<file path="src/rtl/spw_tx_arbiter_if.sv">
// rtl/spw_tx_arbiter_if.sv - bundle of requester, time-code and uLight TX signals around the arbiter
//
// Purpose: groups every non-clock/reset signal of spw_tx_arbiter.
//   master modport : the arbiter itself (drives TX core, acks, status)
//   slave modport  : the environment (requesters A/B, time-code source, uLight core)
// Signals:
//   fsm_info[5:0]                                   link FSM state from the uLight core
//   req_a_valid/req_a_data[8:0]/req_a_ack           requester A (bit8=1: control, 0x100 EOP, 0x101 EEP)
//   req_b_valid/req_b_data[8:0]/req_b_ack           requester B
//   tc_valid/tc_data[7:0]/tc_ack                    time-code source
//   data_tx_ready/data_en_to_w/data_tx_to_w[8:0]    data path to the core
//   timec_tx_ready/timec_en_to_tx/timec_tx_to_w[7:0] time-code path to the core
//   owner[1:0], pkt_abort, timeout_evt              status
interface spw_tx_arbiter_if;
    logic [5:0] fsm_info;

    logic       req_a_valid;
    logic [8:0] req_a_data;
    logic       req_a_ack;

    logic       req_b_valid;
    logic [8:0] req_b_data;
    logic       req_b_ack;

    logic       tc_valid;
    logic [7:0] tc_data;
    logic       tc_ack;

    logic       data_tx_ready;
    logic       data_en_to_w;
    logic [8:0] data_tx_to_w;

    logic       timec_tx_ready;
    logic       timec_en_to_tx;
    logic [7:0] timec_tx_to_w;

    logic [1:0] owner;
    logic       pkt_abort;
    logic       timeout_evt;

    modport master (
        input  fsm_info,
        input  req_a_valid, req_a_data,
        output req_a_ack,
        input  req_b_valid, req_b_data,
        output req_b_ack,
        input  tc_valid, tc_data,
        output tc_ack,
        input  data_tx_ready,
        output data_en_to_w, data_tx_to_w,
        input  timec_tx_ready,
        output timec_en_to_tx, timec_tx_to_w,
        output owner, pkt_abort, timeout_evt
    );

    modport slave (
        output fsm_info,
        output req_a_valid, req_a_data,
        input  req_a_ack,
        output req_b_valid, req_b_data,
        input  req_b_ack,
        output tc_valid, tc_data,
        input  tc_ack,
        output data_tx_ready,
        input  data_en_to_w, data_tx_to_w,
        output timec_tx_ready,
        input  timec_en_to_tx, timec_tx_to_w,
        input  owner, pkt_abort, timeout_evt
    );
endinterface

</file>
<file path="src/rtl/spw_tx_arbiter.sv">
// rtl/spw_tx_arbiter.sv - packet-granular round-robin sharer of one SpaceWire uLight TX port
//
// Purpose: two packet requesters (A, B) and one time-code source share the uLight
//   TX interface. A requester keeps the grant until its EOP/EEP has been handed to
//   the core. Nothing is granted while the link is out of Run. A stalled owner gets
//   an EEP inserted after TIMEOUT_CYC empty cycles; link loss cuts the packet.
// Ports:
//   clk_clk     in   system clock, rising edge
//   reset_reset in   asynchronous active-high reset
//   bus         master modport of spw_tx_arbiter_if (all handshakes and status)
// Parameters:
//   TIMEOUT_CYC idle cycles mid-packet before a forced EEP (>= 2)
//   CNT_W       timeout counter width, must hold TIMEOUT_CYC
//   RUN_BIT     fsm_info bit that is 1 while the link is in Run
module spw_tx_arbiter #(
    parameter int TIMEOUT_CYC = 1024,
    parameter int CNT_W       = 11,
    parameter int RUN_BIT     = 5
) (
    input logic              clk_clk,
    input logic              reset_reset,
    spw_tx_arbiter_if.master bus
);

    localparam logic [1:0] S_IDLE      = 2'd0;
    localparam logic [1:0] S_OWN       = 2'd1;
    localparam logic [1:0] S_FORCE_EEP = 2'd2;

    localparam logic [1:0] OWN_NONE = 2'b00;
    localparam logic [1:0] OWN_A    = 2'b01;
    localparam logic [1:0] OWN_B    = 2'b10;

    localparam logic [8:0] CHAR_EEP = 9'h101;

    // Counter is compared before incrementing, so the force happens on the
    // TIMEOUT_CYC-th consecutive empty cycle.
    localparam logic [CNT_W-1:0] CNT_LAST = CNT_W'(TIMEOUT_CYC - 1);

    logic             run;

    logic [1:0]       state;
    logic [1:0]       owner_q;
    logic             last_b;       // 1 when B was the most recently released owner
    logic             data_en_q;
    logic [8:0]       data_q;
    logic             ack_a_q;
    logic             ack_b_q;
    logic [CNT_W-1:0] idle_cnt;
    logic             pkt_started;  // at least one char of the current packet acked
    logic             tevt_q;
    logic             abort_q;

    logic             tc_en_q;
    logic [7:0]       tc_q;
    logic             tc_ack_q;

    logic             owner_valid;
    logic [8:0]       owner_data;

    assign run = bus.fsm_info[RUN_BIT];

    // Only the current owner's request is ever looked at; the other side
    // waits silently until the next arbitration.
    always_comb begin
        owner_valid = 1'b0;
        owner_data  = 9'h000;
        if (owner_q == OWN_A) begin
            owner_valid = bus.req_a_valid;
            owner_data  = bus.req_a_data;
        end else if (owner_q == OWN_B) begin
            owner_valid = bus.req_b_valid;
            owner_data  = bus.req_b_data;
        end
    end

    // Data path: arbitration, char slot, timeout and link-loss handling.
    always_ff @(posedge clk_clk or posedge reset_reset) begin
        if (reset_reset) begin
            state       <= S_IDLE;
            owner_q     <= OWN_NONE;
            last_b      <= 1'b1;
            data_en_q   <= 1'b0;
            data_q      <= 9'h000;
            ack_a_q     <= 1'b0;
            ack_b_q     <= 1'b0;
            idle_cnt    <= '0;
            pkt_started <= 1'b0;
            tevt_q      <= 1'b0;
            abort_q     <= 1'b0;
        end else begin
            ack_a_q <= 1'b0;
            ack_b_q <= 1'b0;
            tevt_q  <= 1'b0;
            abort_q <= 1'b0;

            case (state)
                S_IDLE: begin
                    // Grant cycle sets the owner only; the first char is
                    // loaded on the following edge.
                    if (run && (bus.req_a_valid || bus.req_b_valid)) begin
                        if (bus.req_a_valid && (!bus.req_b_valid || last_b)) begin
                            owner_q <= OWN_A;
                        end else begin
                            owner_q <= OWN_B;
                        end
                        state       <= S_OWN;
                        idle_cnt    <= '0;
                        pkt_started <= 1'b0;
                    end
                end

                S_OWN: begin
                    if (!run) begin
                        // Link loss: the slot content was already acked, so
                        // it is simply dropped.
                        abort_q   <= pkt_started;
                        data_en_q <= 1'b0;
                        data_q    <= 9'h000;
                        last_b    <= (owner_q == OWN_B);
                        owner_q   <= OWN_NONE;
                        state     <= S_IDLE;
                    end else if (data_en_q) begin
                        if (bus.data_tx_ready) begin
                            data_en_q <= 1'b0;
                            if (data_q[8]) begin
                                last_b  <= (owner_q == OWN_B);
                                owner_q <= OWN_NONE;
                                state   <= S_IDLE;
                            end
                        end
                    end else if (owner_valid) begin
                        data_q      <= owner_data;
                        data_en_q   <= 1'b1;
                        ack_a_q     <= (owner_q == OWN_A);
                        ack_b_q     <= (owner_q == OWN_B);
                        idle_cnt    <= '0;
                        pkt_started <= 1'b1;
                    end else if (idle_cnt == CNT_LAST) begin
                        // Owner stalled too long: terminate its packet with EEP.
                        data_q    <= CHAR_EEP;
                        data_en_q <= 1'b1;
                        tevt_q    <= 1'b1;
                        idle_cnt  <= '0;
                        state     <= S_FORCE_EEP;
                    end else begin
                        idle_cnt <= idle_cnt + CNT_W'(1);
                    end
                end

                S_FORCE_EEP: begin
                    // Owner requests are not sampled here; its later chars
                    // go through a fresh arbitration after release.
                    if (!run) begin
                        abort_q   <= 1'b1;
                        data_en_q <= 1'b0;
                        data_q    <= 9'h000;
                        last_b    <= (owner_q == OWN_B);
                        owner_q   <= OWN_NONE;
                        state     <= S_IDLE;
                    end else if (data_en_q && bus.data_tx_ready) begin
                        data_en_q <= 1'b0;
                        last_b    <= (owner_q == OWN_B);
                        owner_q   <= OWN_NONE;
                        state     <= S_IDLE;
                    end
                end

                default: begin
                    state     <= S_IDLE;
                    owner_q   <= OWN_NONE;
                    data_en_q <= 1'b0;
                end
            endcase
        end
    end

    // Time-code path runs independently of the data arbitration.
    always_ff @(posedge clk_clk or posedge reset_reset) begin
        if (reset_reset) begin
            tc_en_q  <= 1'b0;
            tc_q     <= 8'h00;
            tc_ack_q <= 1'b0;
        end else begin
            tc_ack_q <= 1'b0;
            if (!run) begin
                tc_en_q <= 1'b0;
                tc_q    <= 8'h00;
            end else if (tc_en_q) begin
                if (bus.timec_tx_ready) begin
                    tc_en_q <= 1'b0;
                end
            end else if (bus.tc_valid) begin
                tc_q     <= bus.tc_data;
                tc_en_q  <= 1'b1;
                tc_ack_q <= 1'b1;
            end
        end
    end

    assign bus.req_a_ack      = ack_a_q;
    assign bus.req_b_ack      = ack_b_q;
    assign bus.data_en_to_w   = data_en_q;
    assign bus.data_tx_to_w   = data_q;
    assign bus.owner          = owner_q;
    assign bus.pkt_abort      = abort_q;
    assign bus.timeout_evt    = tevt_q;
    assign bus.tc_ack         = tc_ack_q;
    assign bus.timec_en_to_tx = tc_en_q;
    assign bus.timec_tx_to_w  = tc_q;

endmodule

</file>
<file path="src/flat_wrapper.sv">
// flat-port wrapper written by rule: the top's interface ports become plain ports
module spw_tx_arbiter_flat 
#(
    parameter int TIMEOUT_CYC = 1024,
    parameter int CNT_W       = 11,
    parameter int RUN_BIT     = 5
)
  (clk_clk, reset_reset, bus_fsm_info, bus_req_a_valid, bus_req_a_data, bus_req_a_ack, bus_req_b_valid, bus_req_b_data, bus_req_b_ack, bus_tc_valid, bus_tc_data, bus_tc_ack, bus_data_tx_ready, bus_data_en_to_w, bus_data_tx_to_w, bus_timec_tx_ready, bus_timec_en_to_tx, bus_timec_tx_to_w, bus_owner, bus_pkt_abort, bus_timeout_evt);
  spw_tx_arbiter_if bus_i ();
  input logic clk_clk;
  input logic reset_reset;
  input wire logic [$bits(bus_i.fsm_info)-1:0] bus_fsm_info;
  input wire logic [$bits(bus_i.req_a_valid)-1:0] bus_req_a_valid;
  input wire logic [$bits(bus_i.req_a_data)-1:0] bus_req_a_data;
  output wire logic [$bits(bus_i.req_a_ack)-1:0] bus_req_a_ack;
  input wire logic [$bits(bus_i.req_b_valid)-1:0] bus_req_b_valid;
  input wire logic [$bits(bus_i.req_b_data)-1:0] bus_req_b_data;
  output wire logic [$bits(bus_i.req_b_ack)-1:0] bus_req_b_ack;
  input wire logic [$bits(bus_i.tc_valid)-1:0] bus_tc_valid;
  input wire logic [$bits(bus_i.tc_data)-1:0] bus_tc_data;
  output wire logic [$bits(bus_i.tc_ack)-1:0] bus_tc_ack;
  input wire logic [$bits(bus_i.data_tx_ready)-1:0] bus_data_tx_ready;
  output wire logic [$bits(bus_i.data_en_to_w)-1:0] bus_data_en_to_w;
  output wire logic [$bits(bus_i.data_tx_to_w)-1:0] bus_data_tx_to_w;
  input wire logic [$bits(bus_i.timec_tx_ready)-1:0] bus_timec_tx_ready;
  output wire logic [$bits(bus_i.timec_en_to_tx)-1:0] bus_timec_en_to_tx;
  output wire logic [$bits(bus_i.timec_tx_to_w)-1:0] bus_timec_tx_to_w;
  output wire logic [$bits(bus_i.owner)-1:0] bus_owner;
  output wire logic [$bits(bus_i.pkt_abort)-1:0] bus_pkt_abort;
  output wire logic [$bits(bus_i.timeout_evt)-1:0] bus_timeout_evt;
  assign bus_i.fsm_info = bus_fsm_info;
  assign bus_i.req_a_valid = bus_req_a_valid;
  assign bus_i.req_a_data = bus_req_a_data;
  assign bus_req_a_ack = bus_i.req_a_ack;
  assign bus_i.req_b_valid = bus_req_b_valid;
  assign bus_i.req_b_data = bus_req_b_data;
  assign bus_req_b_ack = bus_i.req_b_ack;
  assign bus_i.tc_valid = bus_tc_valid;
  assign bus_i.tc_data = bus_tc_data;
  assign bus_tc_ack = bus_i.tc_ack;
  assign bus_i.data_tx_ready = bus_data_tx_ready;
  assign bus_data_en_to_w = bus_i.data_en_to_w;
  assign bus_data_tx_to_w = bus_i.data_tx_to_w;
  assign bus_i.timec_tx_ready = bus_timec_tx_ready;
  assign bus_timec_en_to_tx = bus_i.timec_en_to_tx;
  assign bus_timec_tx_to_w = bus_i.timec_tx_to_w;
  assign bus_owner = bus_i.owner;
  assign bus_pkt_abort = bus_i.pkt_abort;
  assign bus_timeout_evt = bus_i.timeout_evt;
  spw_tx_arbiter #(.TIMEOUT_CYC(TIMEOUT_CYC), .CNT_W(CNT_W), .RUN_BIT(RUN_BIT)) u_core (.clk_clk(clk_clk), .reset_reset(reset_reset), .bus(bus_i));
endmodule
</file>
<file path="config.mk">
export PLATFORM = ihp-sg13g2
export DESIGN_NAME = spw_tx_arbiter_flat
export DESIGN_NICKNAME = d
export VERILOG_FILES = /design/src/rtl/spw_tx_arbiter_if.sv /design/src/rtl/spw_tx_arbiter.sv /design/src/flat_wrapper.sv
export SDC_FILE = /design/constraint.sdc
export NUM_CORES = 1
export LEC_CHECK = 0
export ABC_AREA = 1
export BUFFER_PORTS_ARGS = -buffer_cell sg13g2_buf_2
export CAP_MARGIN = 10
export CORE_UTILIZATION = 50
export DETAILED_ROUTE_END_ITERATION = 10
export GPL_TIMING_DRIVEN = 1
export PLACE_DENSITY = 0.82
export SYNTH_ARGS = -nofsm -noshare
export SYNTH_HDL_FRONTEND = slang
export SYNTH_SLANG_ARGS = --single-unit
</file>
<file path="constraint.sdc">
create_clock -name clk_clk -period 1.35 [get_ports clk_clk]
set_input_delay 0.135 -clock clk_clk [delete_from_list [all_inputs] [get_ports clk_clk]]
set_output_delay 0.135 -clock clk_clk [all_outputs]
set_load 0.01 [all_outputs]
</file>
<file path="ihp-sg13g2_excerpts/config.mk">
# Some lines of ihp-sg13g2/config.mk
# The design's config.mk overrides what is set with ?=.
export DONT_USE_CELLS += \
sg13g2_lgcp_1 \
sg13g2_sighold \
sg13g2_slgcp_1 \
sg13g2_dfrbp_2
export CORE_MARGIN ?= 17.5
export PLACE_DENSITY ?= 0.65
export MIN_ROUTING_LAYER    ?= Metal2
export MAX_ROUTING_LAYER    ?= Metal5
</file>
<file path="ihp-sg13g2_excerpts/tech.lef">
# Some lines of ihp-sg13g2/lef/sg13g2_tech.lef
LAYER Metal1
  TYPE ROUTING ;
  DIRECTION HORIZONTAL ;
  PITCH 0.42 ;
  WIDTH 0.16 ;
END Metal1
LAYER Metal2
  TYPE ROUTING ;
  DIRECTION VERTICAL ;
  PITCH 0.48 ;
  WIDTH 0.20 ;
END Metal2
LAYER Metal3
  TYPE ROUTING ;
  DIRECTION HORIZONTAL ;
  PITCH 0.42 ;
  WIDTH 0.20 ;
END Metal3
LAYER Metal4
  TYPE ROUTING ;
  DIRECTION VERTICAL ;
  PITCH 0.48 ;
  WIDTH 0.20 ;
END Metal4
LAYER Metal5
  TYPE ROUTING ;
  DIRECTION HORIZONTAL ;
  PITCH 0.42 ;
  WIDTH 0.20 ;
END Metal5
# Some lines of ihp-sg13g2/lef/sg13g2_stdcell.lef
SITE CoreSite
  CLASS CORE ;
  SIZE 0.48 BY 3.78 ;
END CoreSite
</file>
<file path="ihp-sg13g2_excerpts/setRC.tcl">
# Some lines of ihp-sg13g2/setRC.tcl
# kohm/um and pF/um, for estimates until the routed wires are extracted.
set_layer_rc -layer Metal2 -resistance 2.53519E-03 -capacitance 1.69121E-04
set_layer_rc -layer Metal3 -resistance 1.54329E-03 -capacitance 1.82832E-04
set_layer_rc -layer Metal4 -resistance 6.31424E-04 -capacitance 1.66454E-04
set_layer_rc -layer Metal5 -resistance 6.84051E-04 -capacitance 8.57431E-05
set_wire_rc -signal -resistance 2.07259E-03 -capacitance 1.73072E-04
set_wire_rc -clock -resistance 2.48603E-03 -capacitance 1.44812E-04
</file>
<file path="ihp-sg13g2_excerpts/cells.lib">
/* An excerpt, not the whole library; the values are those that the flow read. It holds, for a
   selection of cell families, the type with the most total area after synthesis of the first run.
   It also covers part of the worst setup path after synthesis of the first run. Delay tables are
   given for some arcs of that path. Everything else is left out. */
/* ihp-sg13g2/lib/sg13g2_stdcell_typ_1p20V_25C.lib */
library (sg13g2_stdcell_typ_1p20V_25C) {
  delay_model : table_lookup;
  capacitive_load_unit (1,pf);
  leakage_power_unit : "1pW";
  time_unit : "1ns";
  voltage_unit : "1V";
  input_threshold_pct_fall : 50;
  input_threshold_pct_rise : 50;
  nom_temperature : 25;
  nom_voltage : 1.2;
  output_threshold_pct_fall : 50;
  output_threshold_pct_rise : 50;
  slew_lower_threshold_pct_fall : 20;
  slew_lower_threshold_pct_rise : 20;
  slew_upper_threshold_pct_fall : 80;
  slew_upper_threshold_pct_rise : 80;
  operating_conditions (sg13g2_stdcell_typ_1p20V_25C) {
    process : 1;
    temperature : 25;
    voltage : 1.2;
  }
  lu_table_template (TIMING_DELAY_7x7ds1) {
    variable_1 : input_net_transition;
    variable_2 : total_output_net_capacitance;
  }
  cell (sg13g2_dfrbpq_1) {
    area : 48.9888;
    cell_leakage_power : 510.516;
    pin (Q) {
      direction : "output";
      function : "IQ";
      timing () {
        related_pin : "CLK";
        timing_sense : non_unate;
        timing_type : rising_edge;
        cell_rise (TIMING_DELAY_7x7ds1) {
          index_1 ("0.0186, 0.0966, 0.174, 0.3294, 0.6408, 1.263, 2.5074");
          index_2 ("0.001, 0.0234, 0.039, 0.0648, 0.108, 0.18, 0.3");
          values ( \
            "0.156312, 0.221556, 0.264872, 0.336742, 0.456284, 0.655461, 0.98727", \
            "0.193883, 0.259702, 0.303134, 0.374646, 0.494267, 0.693571, 1.02603", \
            "0.219552, 0.28525, 0.328671, 0.400172, 0.519756, 0.718981, 1.05283", \
            "0.258003, 0.323679, 0.367198, 0.438686, 0.558207, 0.75734, 1.0894", \
            "0.313349, 0.378983, 0.422406, 0.494019, 0.613563, 0.812697, 1.14462", \
            "0.389671, 0.455303, 0.498808, 0.570266, 0.689911, 0.889149, 1.22102", \
            "0.492522, 0.55849, 0.601935, 0.673454, 0.793027, 0.992345, 1.32417" \
          );
        }
      }
    }
    pin (CLK) {
      direction : "input";
      capacitance : 0.00276968;
    }
    pin (D) {
      direction : "input";
      capacitance : 0.00141962;
    }
    pin (RESET_B) {
      direction : "input";
      capacitance : 0.00508666;
    }
    ff (IQ,IQN) {
      clear : "RESET_B'";
      clocked_on : "CLK";
      next_state : "D";
    }
  }
  cell (sg13g2_inv_2) {
    area : 7.2576;
    pin (Y) {
      direction : "output";
      function : "!(A)";
      timing () {
        related_pin : "A";
        timing_sense : negative_unate;
        timing_type : combinational;
        cell_fall (TIMING_DELAY_7x7ds1) {
          index_1 ("0.0186, 0.0966, 0.174, 0.3294, 0.6408, 1.263, 2.5074");
          index_2 ("0.001, 0.0468, 0.078, 0.1296, 0.216, 0.36, 0.6");
          values ( \
            "0.0173028, 0.0716669, 0.106156, 0.163123, 0.258475, 0.417396, 0.68226", \
            "0.0342181, 0.117249, 0.15504, 0.213225, 0.308645, 0.46743, 0.732307", \
            "0.0429622, 0.15119, 0.195612, 0.259395, 0.357625, 0.516723, 0.781222", \
            "0.0539328, 0.201876, 0.259013, 0.336465, 0.4471, 0.613105, 0.878538", \
            "0.0687964, 0.27678, 0.354385, 0.456963, 0.594909, 0.787725, 1.07158", \
            "0.0883517, 0.380479, 0.491683, 0.632519, 0.819937, 1.06572, 1.40555", \
            "0.113438, 0.515765, 0.676644, 0.88139, 1.14059, 1.48104, 1.92428" \
          );
        }
      }
    }
    pin (A) {
      direction : "input";
      capacitance : 0.00567488;
    }
  }
  cell (sg13g2_nand2_1) {
    area : 7.2576;
    cell_leakage_power : 81.2456;
    pin (Y) {
      direction : "output";
      function : "!(A*B)";
      timing () {
        related_pin : "A";
        timing_sense : negative_unate;
        timing_type : combinational;
        cell_rise (TIMING_DELAY_7x7ds1) {
          index_1 ("0.0186, 0.0966, 0.174, 0.3294, 0.6408, 1.263, 2.5074");
          index_2 ("0.001, 0.0234, 0.039, 0.0648, 0.108, 0.18, 0.3");
          values ( \
            "0.022718, 0.0868603, 0.130096, 0.20142, 0.320847, 0.520133, 0.85146", \
            "0.0437056, 0.129513, 0.174291, 0.246105, 0.365471, 0.565524, 0.89649", \
            "0.0541793, 0.163308, 0.213434, 0.287968, 0.407899, 0.606988, 0.938816", \
            "0.0673349, 0.215685, 0.278617, 0.36541, 0.493274, 0.695091, 1.0268", \
            "0.0822709, 0.29173, 0.37664, 0.49014, 0.644312, 0.865312, 1.20561", \
            "0.0964593, 0.388683, 0.511224, 0.665425, 0.871485, 1.1448, 1.53076", \
            "0.10454, 0.507495, 0.681373, 0.905076, 1.19194, 1.56387, 2.05647" \
          );
        }
      }
    }
    pin (A) {
      direction : "input";
      capacitance : 0.00288593;
    }
    pin (B) {
      direction : "input";
      capacitance : 0.00297812;
    }
  }
  cell (sg13g2_nor2_1) {
    area : 7.2576;
    cell_leakage_power : 82.9235;
    pin (Y) {
      direction : "output";
      function : "!(A+B)";
    }
    pin (A) {
      direction : "input";
      capacitance : 0.00304068;
    }
    pin (B) {
      direction : "input";
      capacitance : 0.00291906;
    }
  }
}
</file>
# --- Use of the excerpt's cells after synthesis of the first run ---
synth_cells_by_type:
  columns: ["cell", "n", "area_um2"]
  rows:
  - ["dfrbpq_1", 41, 2008.5]
  - ["nand2_1", 64, 464.5]
  - ["nor2_1", 28, 203.2]
  - ["inv_2", 2, 14.5]
  - ["other types (17)", 119, 1033.9]
  - ["total", 254, 3724.6]

# --- Cell delays on the worst setup path before layout of the first run ---
# Ideal clock, no wire load.
synth_path_start:
  path_kind: "reg-to-reg"
  launch_clock_arrival_ns: 0.0000
synth_path_arcs:
  columns: ["cell", "arc", "edge_in_out", "input_transition_ns", "fanout", "output_load_pF", "arc_delay_ns"]
  rows:
  - ["dfrbpq_1", "CLK -> Q", "rise -> rise", 0.0000, 3, 0.0244, 0.2153]
  - ["inv_4", "A -> Y", "rise -> fall", 0.1073, 2, 0.0087, 0.0405]
  - ["nor2_2", "B -> Y", "fall -> rise", 0.0274, 10, 0.0334, 0.1325]
  - ["nand2_2", "A -> Y", "rise -> fall", 0.1549, 2, 0.0086, 0.0806]
  - ["nand2_2", "A -> Y", "fall -> rise", 0.0603, 5, 0.0181, 0.0599]
  - ["inv_2", "A -> Y", "rise -> fall", 0.0579, 2, 0.0083, 0.0368]
  - ["nand2_2", "B -> Y", "fall -> rise", 0.0256, 2, 0.0087, 0.0381]
  - ["nand2_2", "A -> Y", "rise -> fall", 0.0391, 10, 0.0311, 0.1030]
  - ["nand2_2", "A -> Y", "fall -> rise", 0.1095, 9, 0.0264, 0.0928]
  - ["nand2_1", "A -> Y", "rise -> fall", 0.0773, 1, 0.0028, 0.0562]
  - ["nand2_1", "A -> Y", "fall -> rise", 0.0400, 1, 0.0014, 0.0297]
synth_path_end:
  arrival_ns: 0.8855
  required_time_ns: 1.2318
  path_slack_ns: 0.3463

==> results of run 1 <==
==> cell families after synthesis <==
group	after synthesis
compound gates	39
xor+xnor	1
buf+inv	36
flops	41
simple gates	137
==> stage by stage <==
stage	power, mW	setup WS [ps]
2_1_floorplan	2.56	293
3_3_place_gp	2.85	201
3_5_place_dp	2.88	162
4_1_cts	3.41	136
5_1_grt	3.59	44.0
6_report	3.40	176
==> registers in the layout (all words and copies together) (netlist names), 2 cells and up <==
signal,count
u_core.idle_cnt,11
u_core.state,2
u_core.bus.timec_tx_to_w,8
u_core.bus.owner,2
u_core.bus.data_tx_to_w,9
==> synthesized netlist by cell type, drive strengths merged <==
cell type,instances
o21ai,17
a22oi,9
nand4,2
nor2,33
xnor2,1
inv,33
and2,1
nand2b,3
nand3,16
dfrbpq,41
and3,1
a21oi,13
nor2b,6
nor3,4
nand2,71
buf,3
==> critical path: stages (launching register included) <==
cell and delay, ps:
sg13g2_dfrbpq_1 230, sg13g2_inv_1 70, sg13g2_nor2_1 80, sg13g2_nand2_1 110, sg13g2_nor2_1 120, sg13g2_nor2_2 110
sg13g2_nor2_2 110, sg13g2_inv_1 120, sg13g2_o21ai_1 60, sg13g2_nor2b_1 50
==> layout make-up <==
type | count | area, um2 | share of cell area, %
sequential | 41 | 2010 | 44.4
clock buffer | 9 | 131 | 2.89
clock inverter | 7 | 38.1 | 0.842
inverter | 33 | 189 | 4.17
timing repair buffer | 77 | 670 | 14.8
multi-input combinational | 177 | 1490 | 32.9
==> report_power, final <==
part           total (mW)  internal [mW]  switching [mW]
sequential           2.03           1.93          0.0992
combinational       0.834          0.313           0.521
clock               0.540          0.260           0.280
total                3.40           2.50           0.900
==> how the worst max path moves through the flow <==
stage / start / endpoint
finish: u_core.state[0] / u_core.idle_cnt[1]
floorplan: reset_reset / u_core.bus.data_en_to_w
CTS: u_core.bus.owner[1] / u_core.bus.data_tx_to_w[5]
global route: u_core.state[0] / u_core.idle_cnt[7]
detailed placement: u_core.bus.owner[1] / u_core.bus.data_tx_to_w[5]
global placement: u_core.idle_cnt[2] / u_core.bus.data_tx_to_w[1]
==> layer usage <==
layer   global-route usage, %  part of all wire [%]
Metal3                   11.6                    47
Metal5                      0                     0
Metal4                      0                   1.1
Metal2                   17.3                    52
==> layout by cell type (no fill, tap or decap), types with 7 or more instances in the layout <==
cell,n
sg13g2_dfrbpq_1,41
sg13g2_nand3_1,16
sg13g2_o21ai_1,17
sg13g2_buf_2,61
sg13g2_a22oi_1,9
sg13g2_nand2_2,7
sg13g2_buf_1,16
sg13g2_inv_1,37
sg13g2_a21oi_1,13
sg13g2_buf_4,9
sg13g2_nor2_1,28
sg13g2_nand2_1,64
==> what timing repair did <==
| item | CTS | global route |
|---|---|---|
| endpoints found under the hold margin | 0 | 0 |
| endpoints found under the setup margin | 0 | 3 |
| gates resized for setup | 0 | 1 |
==> flow_summary.yaml, run 1 <==
outcome:
  status: "completed"
hold_path:
  hold_start: "bus_tc_data[1]"
  hold-path-cell-count: 3
  endpoint_worst_hold: "u_core.bus.timec_tx_to_w[1]"
  hold_class: "primary input to register"
sta:
  max_slew_margin_pct: 91.2
  worstMarginPinSlew_ps: 220
  fanout_violations: 0
  hold_violation_count_in_the_final_report: 0
  hold_ws_ps: 64.0
  grt_setup_unrepaired: "false"
  slew_viol_final: 0
  setup_viol: 0
  max_freq_ghz: 0.852
  post-route-min-period_ps: 1170
  fin_crit_sh_pct: 87.0
  setup-tns-final_ps: 0
  final.setup_skew_ps: 4.04
clock_tree:
  cts_root_buffer: "sg13g2_buf_4"
  cts.reportedPaths.clkPinSlew_ps: 40
  cts_sinks: 41
  cts-buffers-inserted: 9
  cts-root-to-sink-buffers: 2
  clock_tree_from_tritoncts: "built"
  worstSkewPairLatency_ps: 230
  post_cts_hold_buffer_count: 0
  htree_levels: 3
  cts_post_setup_buffers_inserted: 0
global_routing:
  grt_max_degree: 9
  grt-ovfl-total: 0
  grt_pass1_wl_um: 11300
  antenna_violations_before_repair: 0
  first_global_vias: 1903
  grtUsageTotal_pct: 7.07
routing:
  final_antenna_net_count: 0
  postRouteWirelength_um: 7120
  drtIter0Drc: 89
  routed_wire_length_per_instance_um: 20.7
  drt_pre_antenna_iters: 4
  vias: 1872
  detailroute.wirelength.metal3_um: 3320
  routed-wl-metal4_um: 79
  wirelength_metal2_um: 3730
  remaining_drc_errors: 0
  vias_per_cell: 5.44
critical_path:
  cp.arrival_ps: 1300
  reg2reg_slack_ps: 180
  worst_r2r_startpoint: "u_core.state[0]"
  required_ps: 1470
  critPathLaunchType: "register"
  crit-reg2reg-capture: "u_core.idle_cnt[1]"
  critPathMaxFanout: 6
  rr_worst_depth: 9
  timing.setup.critical_path_class: "register to register"
  setup.worst_path.end_class: "register"
placed_design:
  finalWeightedCongestion: 0.564
  dpl.hpwl_um: 5690
  place_inst: 328
  placed_cell_area_um2: 4350
  port_buffers: 59
final_layout:
  design_area_um2: 4530
  fraction_of_the_core_area_covered_by_cells_at_the_end_of_the_flow_pct: 63.3
  post_route_cells_drive_above_1_share_pct: 24.7
  final_cell_count_no_fill: 344
  antenna_cells: 0
  final_net_count: 378
  fill_cell_instance_count_of_the_final_layout: 375
  flow.area_growth_from_synthesis_pct: 21.5
synthesis:
  synth.yosys.warnings: 1
  synth.top_cell.area_share_pct: 53.9
  post_synth_and_or_nand_nor_area_fraction_pct: 29.7
  post_synth_mux_area_share_pct: 0
  syn-cell-area_um2: 3720
  flip_flop_and_latch_count_after_synthesis: 41
  synthTopCellsByArea: "sg13g2_dfrbpq_1 54%, sg13g2_nand2_1 12%, sg13g2_nor2_1 5.5%"
  netlist.top_cell.by_area: "sg13g2_dfrbpq_1"
  synth.yosys.seq_area_share_pct: 53.9
  syn-num-nets: 293
  synthXorXnorAreaFrac_pct: 0.390
  syn_area_per_cell_um2: 14.7
  synth_comb_area_leader: "simple AND/OR/NAND/NOR gates"
  syn-instance-count: 254
  synth.lib_cells_used.distinct: 21
  synth_compound_area_share_pct: 9.93
pwr:
  p_leak_nw: 186
  pwr_density_cell_nw_per_um2: 751
  vdd_drop_max_mv: 9.24
floorplanning:
  height_of_the_die_um: 121
  die_boundary_width_um: 121
  fp.dieArea_um2: 14700
  core_area_um2: 7150
  floorplan.rows: 22
  floorplan.tapcells: 0
  floorplan.initialDensity_pct: 52.1
  pin_count: 65
flow_run:
  cap_violations: 0
Power figures use the tool's default switching activity.
==> inputs of run 2 (changes only) <==
CORE_UTILIZATION = 30   (was 50)
PLACE_DENSITY = 0.55   (was 0.82)
clock period = 1.1 ns   (was 1.35 ns; I/O delays follow)
==> run 2 against run 1 <==
  * Register-to-register slack worse by 95 ps
  * Clock skew up 4.0 ps
  * Die area is 46% higher
  * Sequential share of layout area fell by 1.7 points
  * Worst setup slack lost 95 ps
==> flow_summary.yaml, run 2 (synthesized netlist as in run 1, its figures left out) <==
critical_path:
  critPathMaxFanout: 6
  rr_worst_depth: 8
  setup.worst_path.end_class: "register"
  worstPathCellList: "inv_1, nand2_1, nor2_1, nand2_2, buf_1, nand2_1, nor2b_1, o21ai_1"
  cpLargestDelayFamily: "simple AND/OR/NAND/NOR gates"
  worst_r2r_startpoint: "u_core.state[1]"
  cp.arrival_ps: 1120
  reg2reg_slack_ps: 80
  timing.critical_path.buf_inv: 2
  critPathLaunchType: "register"
  crit-reg2reg-capture: "u_core.bus.owner[1]"
  required_ps: 1200
  crit_path_frequent_cell: "sg13g2_nand2_1"
  timing.setup.critical_path_class: "register to register"
  critPathMaxStageDelay_ps: 210
  crit_slowest_cell: "sg13g2_dfrbpq_1"
pwr:
  p_leak_nw: 477
  vdd_drop_max_mv: 7.84
  pwr_density_cell_nw_per_um2: 919
sta:
  fin_crit_sh_pct: 92.7
  max_freq_ghz: 0.981
  hold_violation_count_in_the_final_report: 0
  slew_viol_final: 0
  post-route-min-period_ps: 1020
  fanout_violations: 0
  hold_ws_ps: 48.0
  grt_setup_unrepaired: "true"
  setup_viol: 0
  worstMarginPinSlew_ps: 224
  max_slew_margin_pct: 91.1
  final.setup_skew_ps: 8.02
clock_tree:
  cts-buffers-inserted: 9
  cts_root_buffer: "sg13g2_buf_4"
  cts_sinks: 41
  cts.reportedPaths.clkPinSlew_ps: 50
  worstSkewPairLatency_ps: 230
  htree_levels: 3
  cts-root-to-sink-buffers: 2
  clock_tree_from_tritoncts: "built"
global_routing:
  grt_pass1_wl_um: 12200
  antenna_violations_before_repair: 0
  grt_max_degree: 9
  grtUsageTotal_pct: 5.07
  first_global_vias: 2000
  grt-ovfl-total: 0
floorplanning:
  fp.dieArea_um2: 21400
  core_area_um2: 12200
  pin_count: 65
  floorplan.initialDensity_pct: 30.6
  height_of_the_die_um: 146
  die_boundary_width_um: 146
  floorplan.rows: 29
  floorplan.tapcells: 0
placed_design:
  dpl.hpwl_um: 6140
  place_inst: 341
  port_buffers: 59
  finalWeightedCongestion: 0.522
hold_path:
  hold-path-cell-count: 3
  hold_start: "bus_tc_data[3]"
  hold_class: "primary input to register"
  endpoint_worst_hold: "u_core.bus.timec_tx_to_w[3]"
routing:
  postRouteWirelength_um: 7710
  remaining_drc_errors: 0
  routed_wire_length_per_instance_um: 21.5
  vias: 1905
  final_antenna_net_count: 0
  drt_pre_antenna_iters: 4
  vias_per_cell: 5.31
  drtIter0Drc: 82
final_layout:
  final_cell_count_no_fill: 359
  final_net_count: 393
  layout_commonest_cell: "sg13g2_buf_2"
  antenna_cells: 0
  post_route_cells_drive_above_1_share_pct: 31.8
  registers.top_by_ff_count: "u_core.idle_cnt"
  layout_common_cells: "72 x sg13g2_buf_2, 59 x sg13g2_nand2_1, 37 x sg13g2_dfrbpq_1"
  max_ffs_per_register: 11
  flow.area_growth_from_synthesis_pct: 26.8
outcome:
  status: "completed"
flow_run:
  cap_violations: 0
run 2: cell count changes in the layout (fill, tap and decap cells not counted), sizes merged:
cell	before	now
buf	86	101
run 2: timing repair:
item                       CTS  global route
setup buffers                0             2
resized for setup            1            21
pin swaps                    0             5
hold buffers                 0             0
setup endpoints to repair    1            25
run 2: layout make-up:
cell class	count	area, um2
Clock buffer	9	131
Clock inverter	7	38.1
Fill cell	817	7430
Inverter	33	191
Multi-Input combinational cell	177	1530
Sequential cell	41	2020
Timing Repair Buffer	92	815
run 2: through the flow:
step | setup TNS (ps) | setup WS [ps] | power, mW | util, % | area, um2
6_report | 0 | 80.8 | 4.34 | 38.9 | 4720
2_1_floorplan | 0 | 67.8 | 3.14 | - | 3720
3_3_place_gp | 0 | 26.7 | 3.62 | 36.8 | 4480
4_1_cts | 0 | 2.98 | 4.31 | 38.2 | 4650
5_1_grt | -20.2 | -15.6 | 4.61 | 38.9 | 4720
3_5_place_dp | 0 | 12.4 | 3.63 | 36.8 | 4480
run 2: tightest hold or removal path, cell delays in order:
cell and delay [ps]:
sg13g2_buf_2 60, sg13g2_nand2_1 40, sg13g2_o21ai_1 40
run 2: how the worst max path moves through the flow:
| stage | start | endpoint | slack, ps | depth (start not counted) |
|---|---|---|---|---|
| finish | u_core.state[1] | u_core.bus.owner[1] | 80 | 8 |
| CTS | u_core.bus.owner[0] | u_core.idle_cnt[6] | 3 | 7 |
| floorplan | reset_reset | u_core.bus.data_en_to_w | 70 | 1 |
| global placement | u_core.bus.owner[0] | u_core.idle_cnt[6] | 30 | 7 |
| global route | u_core.state[0] | u_core.bus.data_tx_to_w[2] | -20 | 8 |
| detailed placement | u_core.state[0] | u_core.idle_cnt[3] | 10 | 8 |
run 2: where the power goes:
part / internal (mW) / switching, mW / total, mW
clock network: 0.320 / 0.357 / 0.677
logic: 0.476 / 0.690 / 1.17
registers: 2.38 / 0.122 / 2.50
run 2: metal layers:
metal / GRT usage, % / wire (um)
Metal2: 11.9 / 3990
Metal3: 8.72 / 3680
Metal4: 0 / 42
Metal5: 0 / 0
==> inputs of run 3 (changes only) <==
ABC_AREA = unset   (was 1)
GPL_TIMING_DRIVEN = 0   (was 1)
PLACE_DENSITY = 0.54   (was 0.55)
==> run 3 against run 2 <==
  * Clock-buffer cell count stayed put
  * Critical path type unchanged
  * Worst setup slack worse by 79 ps
  * Fmax is 7.2% lower
  * Global-route usage is 0.34 points higher
  * Synthesized cell count is 6.3% lower
  * Critical path depth is 1 lower
  * Clock skew is 3.6 ps lower
==> flow_summary.yaml, run 3 <==
routing:
  drt_pre_antenna_iters: 4
  vias: 2120
  routed_wire_length_per_instance_um: 25.5
  remaining_drc_errors: 0
  postRouteWirelength_um: 9040
  vias_per_cell: 5.97
  final_antenna_net_count: 0
  drtIter0Drc: 88
final_layout:
  antenna_cells: 0
  registers.top_by_ff_count: "u_core.idle_cnt"
  max_ffs_per_register: 11
  post_route_cells_drive_above_1_share_pct: 31.0
  fill_cell_instance_count_of_the_final_layout: 799
  final_net_count: 389
  flow.area_growth_from_synthesis_pct: 33.5
  layout_commonest_cell: "sg13g2_buf_2"
  layout_common_cells: "62 x sg13g2_buf_2, 36 x sg13g2_dfrbpq_1, 31 x sg13g2_buf_1"
sta:
  worstMarginPinSlew_ps: 346
  fin_crit_sh_pct: 99.8
  slew_viol_final: 0
  setup-tns-final_ps: 0
  final.setup_skew_ps: 4.43
  setup_viol: 0
  max_freq_ghz: 0.911
  post-route-min-period_ps: 1100
  fanout_violations: 0
  max_slew_margin_pct: 86.2
  grt_setup_unrepaired: "true"
  hold_violation_count_in_the_final_report: 0
  setup_ws_ps: 1.82
floorplanning:
  pin_count: 65
  core_area_um2: 12500
  fp.dieArea_um2: 22400
  floorplan.initialDensity_pct: 31.4
  floorplan.tapcells: 0
  height_of_the_die_um: 150
  floorplan.rows: 29
  die_boundary_width_um: 150
pwr:
  share_of_total_power_in_the_clock_network_pct: 18.5
  internal_power_mw: 2.91
  netSwitchingFraction_pct: 21.2
  switchingPower_mw: 0.782
  comb_power_share_pct: 20.3
  vdd_drop_max_mv: 8.26
  pwr_density_cell_nw_per_um2: 703
  seq_power_share_pct: 61.3
  p_leak_nw: 482
synthesis:
  syn-cell-area_um2: 3940
  synth.yosys.warnings: 1
  synthTopCellsByArea: "sg13g2_dfrbpq_1 51%, sg13g2_nand2_1 6.1%, sg13g2_a21oi_1 5.3%"
  synth.lib_cells_used.distinct: 31
  post_synth_mux_area_share_pct: 0.461
  synth.top_cell.area_share_pct: 51.0
  post-synth-top-count-cell: "sg13g2_dfrbpq_1"
  synth_comb_area_leader: "simple AND/OR/NAND/NOR gates"
  leading_register_cell_type_out_of_synthesis: "sg13g2_dfrbpq_1"
  yosys-top-cells-count: "41 x sg13g2_dfrbpq_1, 33 x sg13g2_nand2_1, 23 x sg13g2_a21oi_1, 23 x sg13g2_o21ai_1, 14 x sg13g2_or3_1"
  netlist.top_cell.by_area: "sg13g2_dfrbpq_1"
  syn-num-nets: 277
  post_synth_and_or_nand_nor_area_fraction_pct: 27.3
  synth_compound_area_share_pct: 15.8
  synthXorXnorAreaFrac_pct: 0.738
  flip_flop_and_latch_count_after_synthesis: 41
  syn_area_per_cell_um2: 16.5
  syn-instance-count: 238
  synth.yosys.seq_area_share_pct: 51.0
hold_path:
  hold_class: "primary input to register"
clock_tree:
  cts_root_buffer: "sg13g2_buf_4"
  cts-root-to-sink-buffers: 2
  clock_tree_from_tritoncts: "built"
  cts-buffers-inserted: 9
  cts.reportedPaths.clkPinSlew_ps: 50
  cts_sinks: 41
  worstSkewPairLatency_ps: 230
  htree_levels: 3
critical_path:
  crit-reg2reg-capture: "u_core.last_b"
  crit_start: "u_core.state[0]"
  cp.arrival_ps: 1220
  required_ps: 1220
  setup.worst_path.end_class: "register"
  critPathMaxFanout: 6
  timing.setup.critical_path_class: "register to register"
  rr_worst_depth: 7
  reg2reg_slack_ps: 2
  worst_r2r_startpoint: "u_core.state[0]"
  critPathLaunchType: "register"
  worst_setup_path_endpoint: "u_core.last_b"
placed_design:
  dpl.hpwl_um: 6710
  finalWeightedCongestion: 0.487
  placement.setup.worst_slack_ps: -333
  port_buffers: 58
global_routing:
  grtUsageTotal_pct: 5.41
  first_global_vias: 2183
  grt-ovfl-total: 0
  grt_pass1_wl_um: 13700
  grt_max_degree: 9
  antenna_violations_before_repair: 0
flow_run:
  cap_violations: 0
outcome:
  status: "completed"
[run 3: worst min-delay path by stage]
stage	from	endpoint	slack, ps	cells after the start
floorplan	bus_tc_data[0]	u_core.bus.timec_tx_to_w[0]	220	2
global placement	bus_fsm_info[5]	u_core.bus.pkt_abort	260	2
detailed placement	u_core.idle_cnt[10]	u_core.idle_cnt[10]	270	2
CTS	bus_tc_data[1]	u_core.bus.timec_tx_to_w[1]	40	3
global route	bus_tc_data[7]	u_core.bus.timec_tx_to_w[7]	30	3
finish	bus_tc_data[1]	u_core.bus.timec_tx_to_w[1]	50	3
[run 3: layer usage]
layer / GRT usage, % / wire (um) / up-vias
Metal1: - / - / 1113
Metal2: 13.0 / 4900 / 982
Metal3: 9.05 / 4050 / 25
Metal4: 0 / 84 / 0
Metal5: 0 / 0 / -
[run 3: kinds of logic after synthesis]
kind of cell    count (synthesis)
buf+inv                        18
mux                             1
simple gates                  113
flops                          41
compound gates                 63
xor+xnor                        2
[run 3: metrics by stage]
step	power (mW)	instances	hold slack, ps	utilization [%]	cell area [um2]
after detailed placement	2.84	313	269	36.6	4580
after floorplan	2.61	238	216	-	3940
after global routing	3.86	355	26.0	41.9	5250
final	3.69	355	45.7	41.9	5250
after global placement	2.81	296	262	35.6	4460
after CTS	3.58	342	39.5	39.6	4950
[run 3: area by class of cell]
type	instances	area (um2)	area share, %
buffer	8	140	2.66
clock buffer	9	131	2.49
clock inverter	7	38.1	0.725
inverter	10	54.4	1.04
multi-input combinational	179	1810	34.4
sequential	41	2020	38.4
timing repair buffer	101	1060	20.2
[run 3: critical path, stage by stage (launching register included)]
cell,delay (ps)
sg13g2_dfrbpq_2,210
sg13g2_buf_16,80
sg13g2_buf_16,60
sg13g2_nor2b_2,130
sg13g2_buf_8,100
sg13g2_a22oi_1,80
sg13g2_o21ai_1,130
sg13g2_mux2_1,190
[run 3: repair_timing]
item,CTS,global route
setup endpoints to repair,29,25
pin swaps,8,23
resized for setup,21,23
cloned,0,0
hold buffers,0,0
setup buffers,13,14
[run 3: power groups by stage]
stage | Clock [mW] | Combinational [mW] | Sequential (mW)
final | 0.683 | 0.748 | 2.26
after global routing | 0.773 | 0.814 | 2.27
after CTS | 0.697 | 0.628 | 2.26
after detailed placement | 0 | 0.559 | 2.28
after global placement | 0 | 0.515 | 2.29
after floorplan | 0 | 0.320 | 2.29
